==> config.mk <==
export PLATFORM = asap7
export DESIGN_NAME = cp0_exc_unit
export DESIGN_NICKNAME = d
export VERILOG_FILES = /design/src/rtl/cp0_exc_unit.sv
export SDC_FILE = /design/constraint.sdc
export NUM_CORES = 1
export LEC_CHECK = 0
export ABC_AREA = 1
export BUFFER_PORTS_ARGS = -buffer_cell BUFx4_ASAP7_75t_R
export CORE_MARGIN = 1
export CORE_UTILIZATION = 50
export CORNER = TC
export CTS_BUF_LIST = BUFx8_ASAP7_75t_R
export DETAILED_ROUTE_END_ITERATION = 8
export GPL_TIMING_DRIVEN = 0
export PLACE_DENSITY = 0.78
export SLEW_MARGIN = 0
export SYNTH_ARGS = -nofsm -noshare
export SYNTH_HDL_FRONTEND = slang
export SYNTH_SLANG_ARGS = --single-unit
export TNS_END_PERCENT = 30
==> constraint.sdc <==
# times in ps, capacitances in fF
create_clock -name clk -period 1060 [get_ports clk]
set_input_delay 53 -clock clk [delete_from_list [all_inputs] [get_ports clk]]
set_output_delay 53 -clock clk [all_outputs]
set_load 1 [all_outputs]
==> src/rtl/cp0_exc_unit.sv <==
// rtl/cp0_exc_unit.sv - CP0 exception unit: Status/Cause/EPC/Count/Compare, interrupts, mfc0/mtc0
module cp0_exc_unit #(
  parameter int          NUM_HWINT    = 6,
  parameter logic [31:0] HANDLER_ADDR = 32'h0000_01a0,
  parameter int          COUNT_DIV    = 2,
  parameter logic [31:0] PRID         = 32'h0001_8000
) (
  input  logic                 clk,
  input  logic                 rst,
  input  logic [31:0]          PC,
  input  logic                 is_bd,
  input  logic                 exc_req,
  input  logic [4:0]           exc_code,
  input  logic                 eret,
  input  logic                 we,
  input  logic [4:0]           addr,
  input  logic [31:0]          wdata,
  output logic [31:0]          rdata,
  input  logic [NUM_HWINT-1:0] hw_int,
  output logic                 int_req,
  output logic                 exc_enter,
  output logic [31:0]          EPC,
  output logic [31:0]          handler_PC,
  output logic                 exl
);

  localparam int PW = (COUNT_DIV > 1) ? $clog2(COUNT_DIV) : 1;
  localparam logic [PW-1:0] PRESC_MAX = PW'(COUNT_DIV - 1);

  logic [31:0]          count, compare, epc_r;
  logic [7:0]           im;
  logic                 ie, exl_r, bd, ti, cnt_hit;
  logic [1:0]           ip_sw;
  logic [NUM_HWINT-1:0] ip_hw;
  logic [4:0]           code;
  logic [PW-1:0]        presc;
  logic [7:0]           ip;
  logic [31:0]          count_inc;
  logic                 tick, wr_ok;
  logic                 unused_wdata;

  // TI shares IP[15] with the top hardware line when all six are present
  assign ip        = {ti, 7'b0} | {6'b0, ip_sw} | (8'(ip_hw) << 2);
  assign int_req   = ie & ~exl_r & (|(ip & im));
  assign exc_enter = exc_req | int_req;
  assign wr_ok     = we & ~exc_enter & ~eret;
  assign tick      = (presc == PRESC_MAX);
  assign count_inc = count + 32'd1;

  assign EPC        = epc_r;
  assign exl        = exl_r;
  assign handler_PC = HANDLER_ADDR;
  assign unused_wdata = ^{wdata[31:16], wdata[7:2]};

  always_comb begin
    rdata = 32'd0;
    case (addr)
      5'd9:    rdata = count;
      5'd11:   rdata = compare;
      5'd12:   rdata = {16'b0, im, 6'b0, exl_r, ie};
      5'd13:   rdata = {bd, ti, 14'b0, ip, 1'b0, code, 2'b0};
      5'd14:   rdata = epc_r;
      5'd15:   rdata = PRID;
      default: rdata = 32'd0;
    endcase
  end

  always_ff @(posedge clk) begin
    if (rst) begin
      count   <= '0;
      compare <= '0;
      epc_r   <= '0;
      im      <= '0;
      ie      <= 1'b0;
      exl_r   <= 1'b0;
      bd      <= 1'b0;
      ti      <= 1'b0;
      cnt_hit <= 1'b0;
      ip_sw   <= '0;
      ip_hw   <= '0;
      code    <= '0;
      presc   <= '0;
    end else begin
      ip_hw <= hw_int;

      // A Count write restarts the prescaler and suppresses that edge's increment
      if (wr_ok && addr == 5'd9) begin
        count   <= wdata;
        presc   <= '0;
        cnt_hit <= 1'b0;
      end else if (tick) begin
        count   <= count_inc;
        presc   <= '0;
        cnt_hit <= (count_inc == compare);
      end else begin
        presc   <= presc + PW'(1);
        cnt_hit <= 1'b0;
      end

      if (wr_ok && addr == 5'd11) begin
        compare <= wdata;
        ti      <= 1'b0;
      end else if (cnt_hit) begin
        ti <= 1'b1;
      end

      if (exc_enter) begin
        exl_r <= 1'b1;
        code  <= exc_req ? exc_code : 5'd0;
        if (!exl_r) begin
          epc_r <= is_bd ? PC - 32'd4 : PC;
          bd    <= is_bd;
        end
      end else if (eret) begin
        exl_r <= 1'b0;
      end else if (we) begin
        case (addr)
          5'd12: begin
            im    <= wdata[15:8];
            exl_r <= wdata[1];
            ie    <= wdata[0];
          end
          5'd13:   ip_sw <= wdata[9:8];
          5'd14:   epc_r <= wdata;
          default: ;
        endcase
      end
    end
  end

endmodule

==> results.py, run 1 <==
metrics = {
    "status": {
        "status": "finished clean",
    },
    "power_and_ir_drop": {
        "ir_drop_mv": 1.01,
        "power_density_mw_per_mm2": 2160,
        "power_leakage_nw": 151,
        "total_power_mw": 0.338,
    },
    "global_route": {
        "grt_first_pass_wirelength_um": 5450,
        "track_usage": 0.135,
        "grt_max_degree": 17,
        "grt_pass1_vias": 9880,
        "overflow": 0,
    },
    "placement": {
        "port_buffers": 151,
        "post_dp_cell_area_um2": 150,
        "place.gp.congestion": 0.609,
        "dpl.hpwl_um": 3040,
    },
    "cells_and_area": {
        "syn_to_final_growth_pct": 19.8,
        "regArea_um2": 35.9,
        "multi_input_area_um2": 79.9,
        "nFillCells": 1339,
        "final_nets": 1415,
        "fin_area_um2": 156,
        "antenna_cells": 0,
        "final_common_cell": "INVx1",
        "final_cell_mix": "INVx1 (175), BUFx4 (151), OA21x2 (124), DFFHQNx1 (123), NOR2x1 (89)",
        "drive_above_1_share": 0.391,
    },
    "clocking": {
        "clock_sinks": 123,
        "cts_buffers": 17,
        "postCtsSetupRepairBufs": 0,
        "cts_resized": 0,
        "cts_buffer_depth": 2,
        "clk_latency_ps": 66,
        "root_buffer": "BUFx8",
        "cts_hold_buf": 0,
        "htreeDepth": 4,
        "tritoncts": "done",
        "clk_pin_slew_worst_paths_ps": 18,
    },
    "yosys": {
        "synth_area_um2": 130,
        "syn_area_per_cell_um2": 0.115,
        "ys_ff_latch": 123,
        "yosysUniqueCellTypes": 39,
        "seq_area_frac_synth": 0.275,
        "synthCells": 1129,
        "yosys_warnings": 1,
    },
    "sta": {
        "worst_pin_slew_ps": 93.0,
        "drv_slew": 0,
        "finalSetupViolations": 0,
        "slew_headroom": 0.709,
        "skew_ps": 6.61,
        "fin_setup_tns_ps": 0,
        "max_freq_mhz": 2310,
        "fin_crit_ps": 432,
        "timing_hold_violations_final": 0,
        "fin_crit_sh": 0.408,
        "rsz0062_at_grt": "false",
    },
    "detailed_routing": {
        "drt_pass1_iterations": 4,
        "dr_wl_m4_um": 498,
        "highest_layer": "M6",
        "drt_iter0_markers": 233,
        "wl_per_cell_um": 2.52,
        "post_drt_via_cell_ratio": 7.60,
        "m3_wirelength_um": 1840,
        "antenna_left": 0,
        "drt_wl_total_um": 3680,
        "drc": 0,
        "wl_m2_um": 1210,
        "num_vias": 11100,
    },
    "worst_setup_path": {
        "crit_fanout": 10,
        "end_kind": "flop",
        "critPathRequiredTime_ps": 1118,
        "crit_family": "simple AND/OR/NAND/NOR gates",
        "path_cells": "NOR2x1, OR3x1, OAI21x1, NAND3x1, INVx1, NAND2x1, NAND2x1, INVx1, BUFx2, AO21x1, OA21x2",
        "crit_path_start_kind": "flop",
        "worst_ep_arrival_time_ps": 491,
        "crit_slowest_cell": "DFFHQNx1",
        "critPathKind": "reg2reg",
        "cp_num_buf_inv": 3,
        "worst_path_largest_cell_delay_ps": 67,
    },
    "floorplan": {
        "die_w_um": 18.1,
        "initial_core_util": 0.508,
        "rows": 59,
        "die_h_um": 18.1,
        "die_area_um2": 329,
        "fp.coreArea_um2": 256,
        "boundaryPins": 185,
    },
    "min_path": {
        "hold_path_class": "in2reg",
    },
    "job": {
        "cap_viol_max_count": 0,
    },
}
==> per-layer routing <==
layer,vias to the layer above,GRT usage
M1,4152,-
M6,0,0
M7,-,0
M2,5810,0.307
M4,169,0.0310
M5,2,0.0297
M3,961,0.286
==> registers in the layout, summed over array words and instances, names as in the netlist, 2 cells and up <==
name	count
ip_hw	6
compare	32
ip_sw	2
count	32
im	8
EPC	32
code	5
==> cells by family after synthesis <==
| kind of cell | after synthesis | share of synthesized area |
|---|---|---|
| compound gates | 360 | 0.312 |
| xor+xnor | 34 | 0.0420 |
| buf+inv | 266 | 0.111 |
| flops | 123 | 0.275 |
| other cells | 2 | 0.000671 |
| simple gates | 344 | 0.259 |
==> synth_stat cells <==
cell type / count / area (µm²)
AND4x1: 5 / 0.510
AND2x4: 1 / 0.146
NAND2x2: 8 / 1.17
NAND2x1: 76 / 6.65
OA211x2: 19 / 2.22
XNOR2x2: 4 / 0.642
NOR2x2: 3 / 0.437
NAND3x2: 1 / 0.292
AND2x2: 59 / 5.16
OR4x1: 5 / 0.510
XOR2x2: 29 / 4.65
BUFx6f: 2 / 0.292
AOI211x1: 8 / 1.40
XOR2x1: 1 / 0.175
OA22x2: 2 / 0.292
INVx5: 1 / 0.102
NOR2x1: 89 / 7.79
AOI21x1: 45 / 5.25
AO22x1: 28 / 3.67
DFFHQNx1: 123 / 35.9
OA21x2: 124 / 12.7
NOR3x1: 5 / 0.802
TIEHIx1: 1 / 0.0437
AO21x1: 56 / 4.90
AND3x1: 42 / 3.67
TIELOx1: 1 / 0.0437
BUFx2: 84 / 6.12
AO32x1: 20 / 2.33
INVx2: 2 / 0.117
OR5x1: 1 / 0.117
OAI21x1: 17 / 1.98
BUFx3: 2 / 0.175
AND5x1: 2 / 0.233
OR3x1: 18 / 1.57
AO221x2: 1 / 0.160
NAND3x1: 29 / 4.65
INVx1: 175 / 7.65
AOI22x1: 6 / 0.875
AO221x1: 34 / 4.96
==> power by group <==
| part | internal [mW] | total [mW] | leakage [nW] | switching (mW) |
|---|---|---|---|---|
| combinational | 0.0306 | 0.0608 | 117 | 0.0301 |
| sequential | 0.142 | 0.145 | 27.3 | 0.00237 |
| clock | 0.0634 | 0.132 | 6.07 | 0.0686 |
==> worst paths after layout <==
kind              from        to  slack [ps]  cells past startpoint
min          hw_int[1]  ip_hw[1]          16                      2
max              im[0]   EPC[20]         628                     11
min reg2reg     EPC[4]    EPC[4]          58                      1
max reg2reg      im[0]   EPC[20]         628                     11
==> layout make-up <==
class,count,share of cell area
buffer,88,0.0422
multi-input combinational,738,0.512
clock buffer,17,0.0191
inverter,178,0.0504
tie,32,0.00897
timing repair buffer,151,0.0987
sequential,123,0.230
clock inverter,15,0.0170
tap,118,0.0220
==> metrics by stage <==
stage	hold WS [ps]	setup WS, ps	instances	utilization
after floorplan	56.4	706	1159	-
after global placement	58.0	634	1428	0.587
after detailed placement	57.9	635	1428	0.587
after CTS	15.3	635	1460	0.609
after global routing	12.6	613	1460	0.609
final	15.8	628	1460	0.609
Note: power is estimated with default switching activity, not from simulation.
==> run 2, diff against run 1 <==
--- a/config.mk
+++ b/config.mk
@@ -13,7 +13,7 @@
 export CTS_BUF_LIST = BUFx8_ASAP7_75t_R
 export DETAILED_ROUTE_END_ITERATION = 8
 export GPL_TIMING_DRIVEN = 0
-export PLACE_DENSITY = 0.78
+export PLACE_DENSITY = 0.81
 export SLEW_MARGIN = 0
 export SYNTH_ARGS = -nofsm -noshare
 export SYNTH_HDL_FRONTEND = slang
==> constraint.sdc (replaced) <==
# times in ps, capacitances in fF
create_clock -name clk -period 370 [get_ports clk]
set_input_delay 18.5 -clock clk [delete_from_list [all_inputs] [get_ports clk]]
set_output_delay 18.5 -clock clk [all_outputs]
set_load 1 [all_outputs]
==> run 2 against run 1 <==
Fmax grew 18%; cell count is 4.2% higher; die area did not move; final area increased by 3.9%; critical path depth rose by 3; sequential power grew to 2.9 times the previous value; highest routed layer is now M5; non-clock buffer count increased by 62; combinational power increased to 3.0 times the previous value; setup slack got worse by 620 ps; global-route usage increased by 0.18 points; via count grew 3.0%; clock-buffer cell count is the same.
==> results.py, run 2 (synthesis results as in run 1) <==
metrics = {
    "worst_setup_path": {
        "worst_ep_arrival_time_ps": 424,
        "crit_top_cell": "NAND2x2",
        "end_kind": "flop",
        "crit_path_start_kind": "flop",
        "critPathRequiredTime_ps": 427,
        "crit_fanout": 7,
        "crit_slowest_cell": "DFFHQNx1",
        "crit_family": "simple AND/OR/NAND/NOR gates",
        "worst_path_largest_cell_delay_ps": 55,
        "cp_num_buf_inv": 2,
        "critPathKind": "reg2reg",
        "path_cells": "BUFx6f, NOR2x2, NAND2x2, NOR2x2, AND2x4, NAND3x2, INVx5, NAND2x2, NAND2x2, NAND2x1, XOR2x1, NOR2x1, NAND3x1, NOR3x1",
    },
    "sta": {
        "worst_pin_slew_ps": 103,
        "finalSetupViolations": 0,
        "holdWs_ps": 1.13,
        "slew_headroom": 0.677,
        "fin_crit_sh": 0.991,
        "drv_slew": 0,
        "layout_setup_ws_ps": 3.25,
        "max_freq_mhz": 2730,
        "timing_hold_violations_final": 0,
        "skew_ps": 8.14,
        "rsz0062_at_grt": "true",
        "fin_crit_ps": 367,
    },
    "cells_and_area": {
        "final_cell_mix": "INVx1 (172), BUFx4 (151), OA21x2 (124), DFFHQNx1 (123), BUFx2 (105)",
        "final_nets": 1477,
        "drive_above_1_share": 0.427,
        "syn_to_final_growth_pct": 24.4,
        "final_common_cell": "INVx1",
        "fin_util": 0.632,
        "fin_area_um2": 162,
        "antenna_cells": 0,
        "nFillCells": 1348,
    },
    "power_and_ir_drop": {
        "power_density_mw_per_mm2": 6040,
        "p_seq_frac": 0.424,
        "internal-power_mw": 0.684,
        "ir_drop_mv": 2.89,
        "power_leakage_nw": 160,
        "switchingPower_mw": 0.295,
        "power.share.clock": 0.388,
        "switching_share": 0.301,
        "combPwrFrac": 0.188,
    },
    "clocking": {
        "cts_buffers": 17,
        "clock_sinks": 123,
        "root_buffer": "BUFx8",
        "htreeDepth": 4,
        "cts_buffer_depth": 2,
        "clk_pin_slew_worst_paths_ps": 18,
        "clk_latency_ps": 67,
        "tritoncts": "done",
    },
    "detailed_routing": {
        "post_drt_via_cell_ratio": 7.51,
        "wl_per_cell_um": 2.48,
        "drt_wl_total_um": 3780,
        "dr_wl_m4_um": 527,
        "wl_m2_um": 1200,
        "drt_iter0_markers": 227,
        "antenna_left": 0,
        "drt_pass1_iterations": 4,
        "m3_wirelength_um": 1890,
        "drc": 0,
        "num_vias": 11400,
    },
    "placement": {
        "post_dp_cell_area_um2": 150,
        "port_buffers": 151,
        "dpl.hpwl_um": 3060,
        "dp_slack_ps": -61.9,
        "place.gp.congestion": 0.614,
    },
    "job": {
        "cap_viol_max_count": 0,
    },
    "global_route": {
        "grt_max_degree": 17,
        "track_usage": 0.137,
        "grt_pass1_vias": 10100,
        "grt_first_pass_wirelength_um": 5540,
        "overflow": 0,
    },
    "floorplan": {
        "die_h_um": 18.1,
        "initial_core_util": 0.508,
        "die_area_um2": 329,
        "rows": 59,
        "fp.coreArea_um2": 256,
        "boundaryPins": 185,
        "die_w_um": 18.1,
    },
    "min_path": {
        "hold_path_class": "in2reg",
    },
    "status": {
        "status": "finished clean",
    },
}
-- run 2: changes by cell type in the layout (fill, tap and decap cells not counted), sizes merged --
cell | previous run | this run
BUF | 256 | 318
CKINVDC | 5 | 6
INV | 188 | 187
-- run 2: worst min-delay path, cell delays in order --
cell,delay (ps)
BUFx4,26
OAI21x1,13
AO21x1,15
AOI21x1,9
-- run 2: cell type report --
type	count	area, µm²	area share
multi-input cells	738	80.5	0.496
flip-flops and latches	123	35.9	0.221
inverters	178	7.93	0.0489
clock buffers	17	2.97	0.0183
repair buffers	213	20.4	0.126
clock inverters	15	2.86	0.0176
tie cells	32	1.40	0.00863
well taps	118	3.44	0.0212
plain buffers	88	6.79	0.0419
-- run 2: worst paths after layout --
kind / cells past startpoint / to / startpoint / slack, ps
max: 14 / cnt_hit / count[0] / 3
min: 4 / EPC[24] / wdata[24] / 1
max reg2reg: 14 / cnt_hit / count[0] / 3
min reg2reg: 1 / EPC[6] / EPC[6] / 58
-- run 2: per-stage QoR --
stage,setup TNS [ps],power [mW],instances
floorplan,0,0.533,1159
global route,-4.98,0.997,1522
global placement,-3274,0.600,1428
CTS,-6.38,0.973,1501
detailed placement,-3626,0.602,1428
finish,0,0.980,1522
-- run 2: metal layers --
| layer | track usage | part of all wire |
|---|---|---|
| M3 | 0.288 | 0.50 |
| M2 | 0.298 | 0.32 |
| M4 | 0.0377 | 0.14 |
| M6 | 0 | 0 |
| M7 | 0 | 0 |
| M5 | 0.0397 | 0.044 |
-- run 2: what timing repair did --
action                                 4_1_cts  5_1_grt
resized for setup                           11       14
setup buffers                               10       21
cloned                                       0        0
pin swaps                                    5        9
hold buffers                                31        0
setup endpoints to repair                   82       71
endpoints found under the hold margin       29        0
-- run 2: power by group through the flow --
stage / clock network [mW] / registers, mW / logic, mW
2_1_floorplan: 0 / 0.428 / 0.105
3_3_place_gp: 0 / 0.429 / 0.172
3_5_place_dp: 0 / 0.429 / 0.173
4_1_cts: 0.377 / 0.415 / 0.180
5_1_grt: 0.390 / 0.415 / 0.191
6_report: 0.380 / 0.415 / 0.185
==> run 3, diff against run 2 <==
--- a/config.mk
+++ b/config.mk
@@ -14,6 +14,7 @@
 export DETAILED_ROUTE_END_ITERATION = 8
 export GPL_TIMING_DRIVEN = 0
 export PLACE_DENSITY = 0.81
+export RECOVER_POWER = 100
 export SLEW_MARGIN = 0
 export SYNTH_ARGS = -nofsm -noshare
 export SYNTH_HDL_FRONTEND = slang
==> run 3 against run 2 <==
Critical path type unchanged; critical path depth did not move; final area about the same; clock-buffer cell count did not move; first-iteration DRC count down 22%; sequential power hardly changed; sequential share of layout area about the same.
==> results.py, run 3 (synthesis results as in run 1) <==
metrics = {
    "status": {
        "status": "finished clean",
    },
    "clocking": {
        "tritoncts": "done",
        "cts_buffers": 17,
        "cts_buffer_depth": 2,
        "clock_sinks": 123,
        "root_buffer": "BUFx8",
        "clk_latency_ps": 67,
        "clk_pin_slew_worst_paths_ps": 19,
        "htreeDepth": 4,
    },
    "power_and_ir_drop": {
        "ir_drop_mv": 2.88,
        "power_density_mw_per_mm2": 6050,
        "total_power_mw": 0.980,
        "power_leakage_nw": 160,
    },
    "cells_and_area": {
        "multi_input_area_um2": 80.5,
        "syn_to_final_growth_pct": 24.4,
        "nFillCells": 1351,
        "final_cell_mix": "INVx1 (172), BUFx4 (151), OA21x2 (124), DFFHQNx1 (123), BUFx2 (111)",
        "antenna_cells": 0,
        "fin_area_um2": 162,
        "regArea_um2": 35.9,
        "drive_above_1_share": 0.427,
        "final_common_cell": "INVx1",
        "final_nets": 1477,
    },
    "worst_setup_path": {
        "crit_path_start_kind": "flop",
        "timing.rr.start": "count[1]",
        "end_kind": "flop",
        "critPathKind": "reg2reg",
        "path_cells": "BUFx6f, NOR2x2, NAND2x2, NOR2x2, AND2x4, NAND3x2, INVx5, NAND2x2, NAND2x2, NAND2x1, XOR2x1, NOR2x1, NAND3x1, NOR3x1",
        "critPathRequiredTime_ps": 427,
        "crit_top_cell": "NAND2x2",
        "worst_ep_arrival_time_ps": 426,
        "crit_fanout": 7,
        "worst_path_largest_cell_delay_ps": 56,
        "crit_slowest_cell": "DFFHQNx1",
        "startpoint": "count[1]",
    },
    "min_path": {
        "hold_path.startpoint": "wdata[24]",
        "hold_path_class": "in2reg",
    },
    "detailed_routing": {
        "num_vias": 11500,
        "wl_per_cell_um": 2.48,
        "post_drt_via_cell_ratio": 7.54,
        "antenna_left": 0,
        "drt_pass1_iterations": 5,
        "drt_iter0_markers": 178,
        "drc": 0,
        "drt_wl_total_um": 3770,
    },
    "global_route": {
        "grt_max_degree": 17,
        "grt_first_pass_wirelength_um": 5540,
        "grt_pass1_vias": 10100,
        "busiest_layer": "M2",
        "grt_util_m4": 0.0377,
        "m3_usage": 0.288,
        "overflow": 0,
        "grt.m2_usage": 0.298,
        "track_usage": 0.137,
    },
    "floorplan": {
        "fp.coreArea_um2": 256,
        "initial_core_util": 0.508,
        "boundaryPins": 185,
        "die_area_um2": 329,
        "die_h_um": 18.1,
        "rows": 59,
        "die_w_um": 18.1,
    },
    "placement": {
        "post_dp_cell_area_um2": 150,
        "dpl.hpwl_um": 3060,
        "place.gp.congestion": 0.614,
        "dp_slack_ps": -61.9,
        "port_buffers": 151,
    },
    "sta": {
        "fin_crit_ps": 369,
        "timing_hold_violations_final": 0,
        "rsz0062_at_grt": "true",
        "max_freq_mhz": 2710,
        "layout_setup_ws_ps": 0.913,
        "drv_slew": 0,
        "slew_headroom": 0.683,
        "worst_pin_slew_ps": 101,
        "skew_ps": 7.22,
        "finalSetupViolations": 0,
        "fin_crit_sh": 0.998,
    },
    "job": {
        "cap_viol_max_count": 0,
    },
}
run 3: timing repair:
item,CTS,global route
setup endpoints to repair,82,71
hold buffers,31,0
pin swaps,5,9
setup buffers,10,21
hold endpoints to repair,29,0
gates resized for setup,11,14
run 3: stage by stage:
stage / hold slack (ps) / std cells / utilization / setup TNS (ps)
6_report: 1.35 / 1522 / 0.632 / 0
5_1_grt: 0.207 / 1522 / 0.632 / -4.98
4_1_cts: 1.24 / 1501 / 0.623 / -6.38
3_5_place_dp: 50.5 / 1428 / 0.587 / -3626
3_3_place_gp: 50.3 / 1428 / 0.587 / -3274
2_1_floorplan: 25.5 / 1159 / - / 0
run 3: area by class of cell:
cell class | instances | share of cell area
inverter | 178 | 0.0490
clock buffer | 17 | 0.0184
multi-input combinational | 738 | 0.497
tie | 32 | 0.00864
clock inverter | 15 | 0.0176
sequential | 123 | 0.221
tap | 118 | 0.0212
timing repair buffer | 213 | 0.125
buffer | 88 | 0.0419
run 3: metal layers:
| layer | wire length [µm] | vias to the layer above |
|---|---|---|
| M1 | - | 4276 |
| M5 | 178 | 0 |
| M7 | 0 | - |
| M4 | 552 | 217 |
| M3 | 1870 | 1022 |
| M6 | 0 | 0 |
| M2 | 1180 | 5968 |
run 3: where the power goes:
part           switching (mW)  internal, mW  total [mW]
clock                   0.199         0.182       0.380
sequential            0.00688         0.408       0.415
combinational          0.0899        0.0945       0.184
total                   0.295         0.684       0.980
run 3: final timing paths:
path / cells after the start / slack (ps) / endpoint
hold reg to reg: 1 / 58 / EPC[6]
setup / recovery: 14 / 0.9 / cnt_hit
setup reg to reg: 14 / 0.9 / cnt_hit
hold / removal: 4 / 1 / EPC[24]
run 3: worst max-delay path, delay by kind of cell (launching register included):
kind                      cells  cell delay [ps]
buffers and inverters         2               38
and+or+nand+nor              11              235
DFF                           1               56
xor gates and xnor gates      1               25
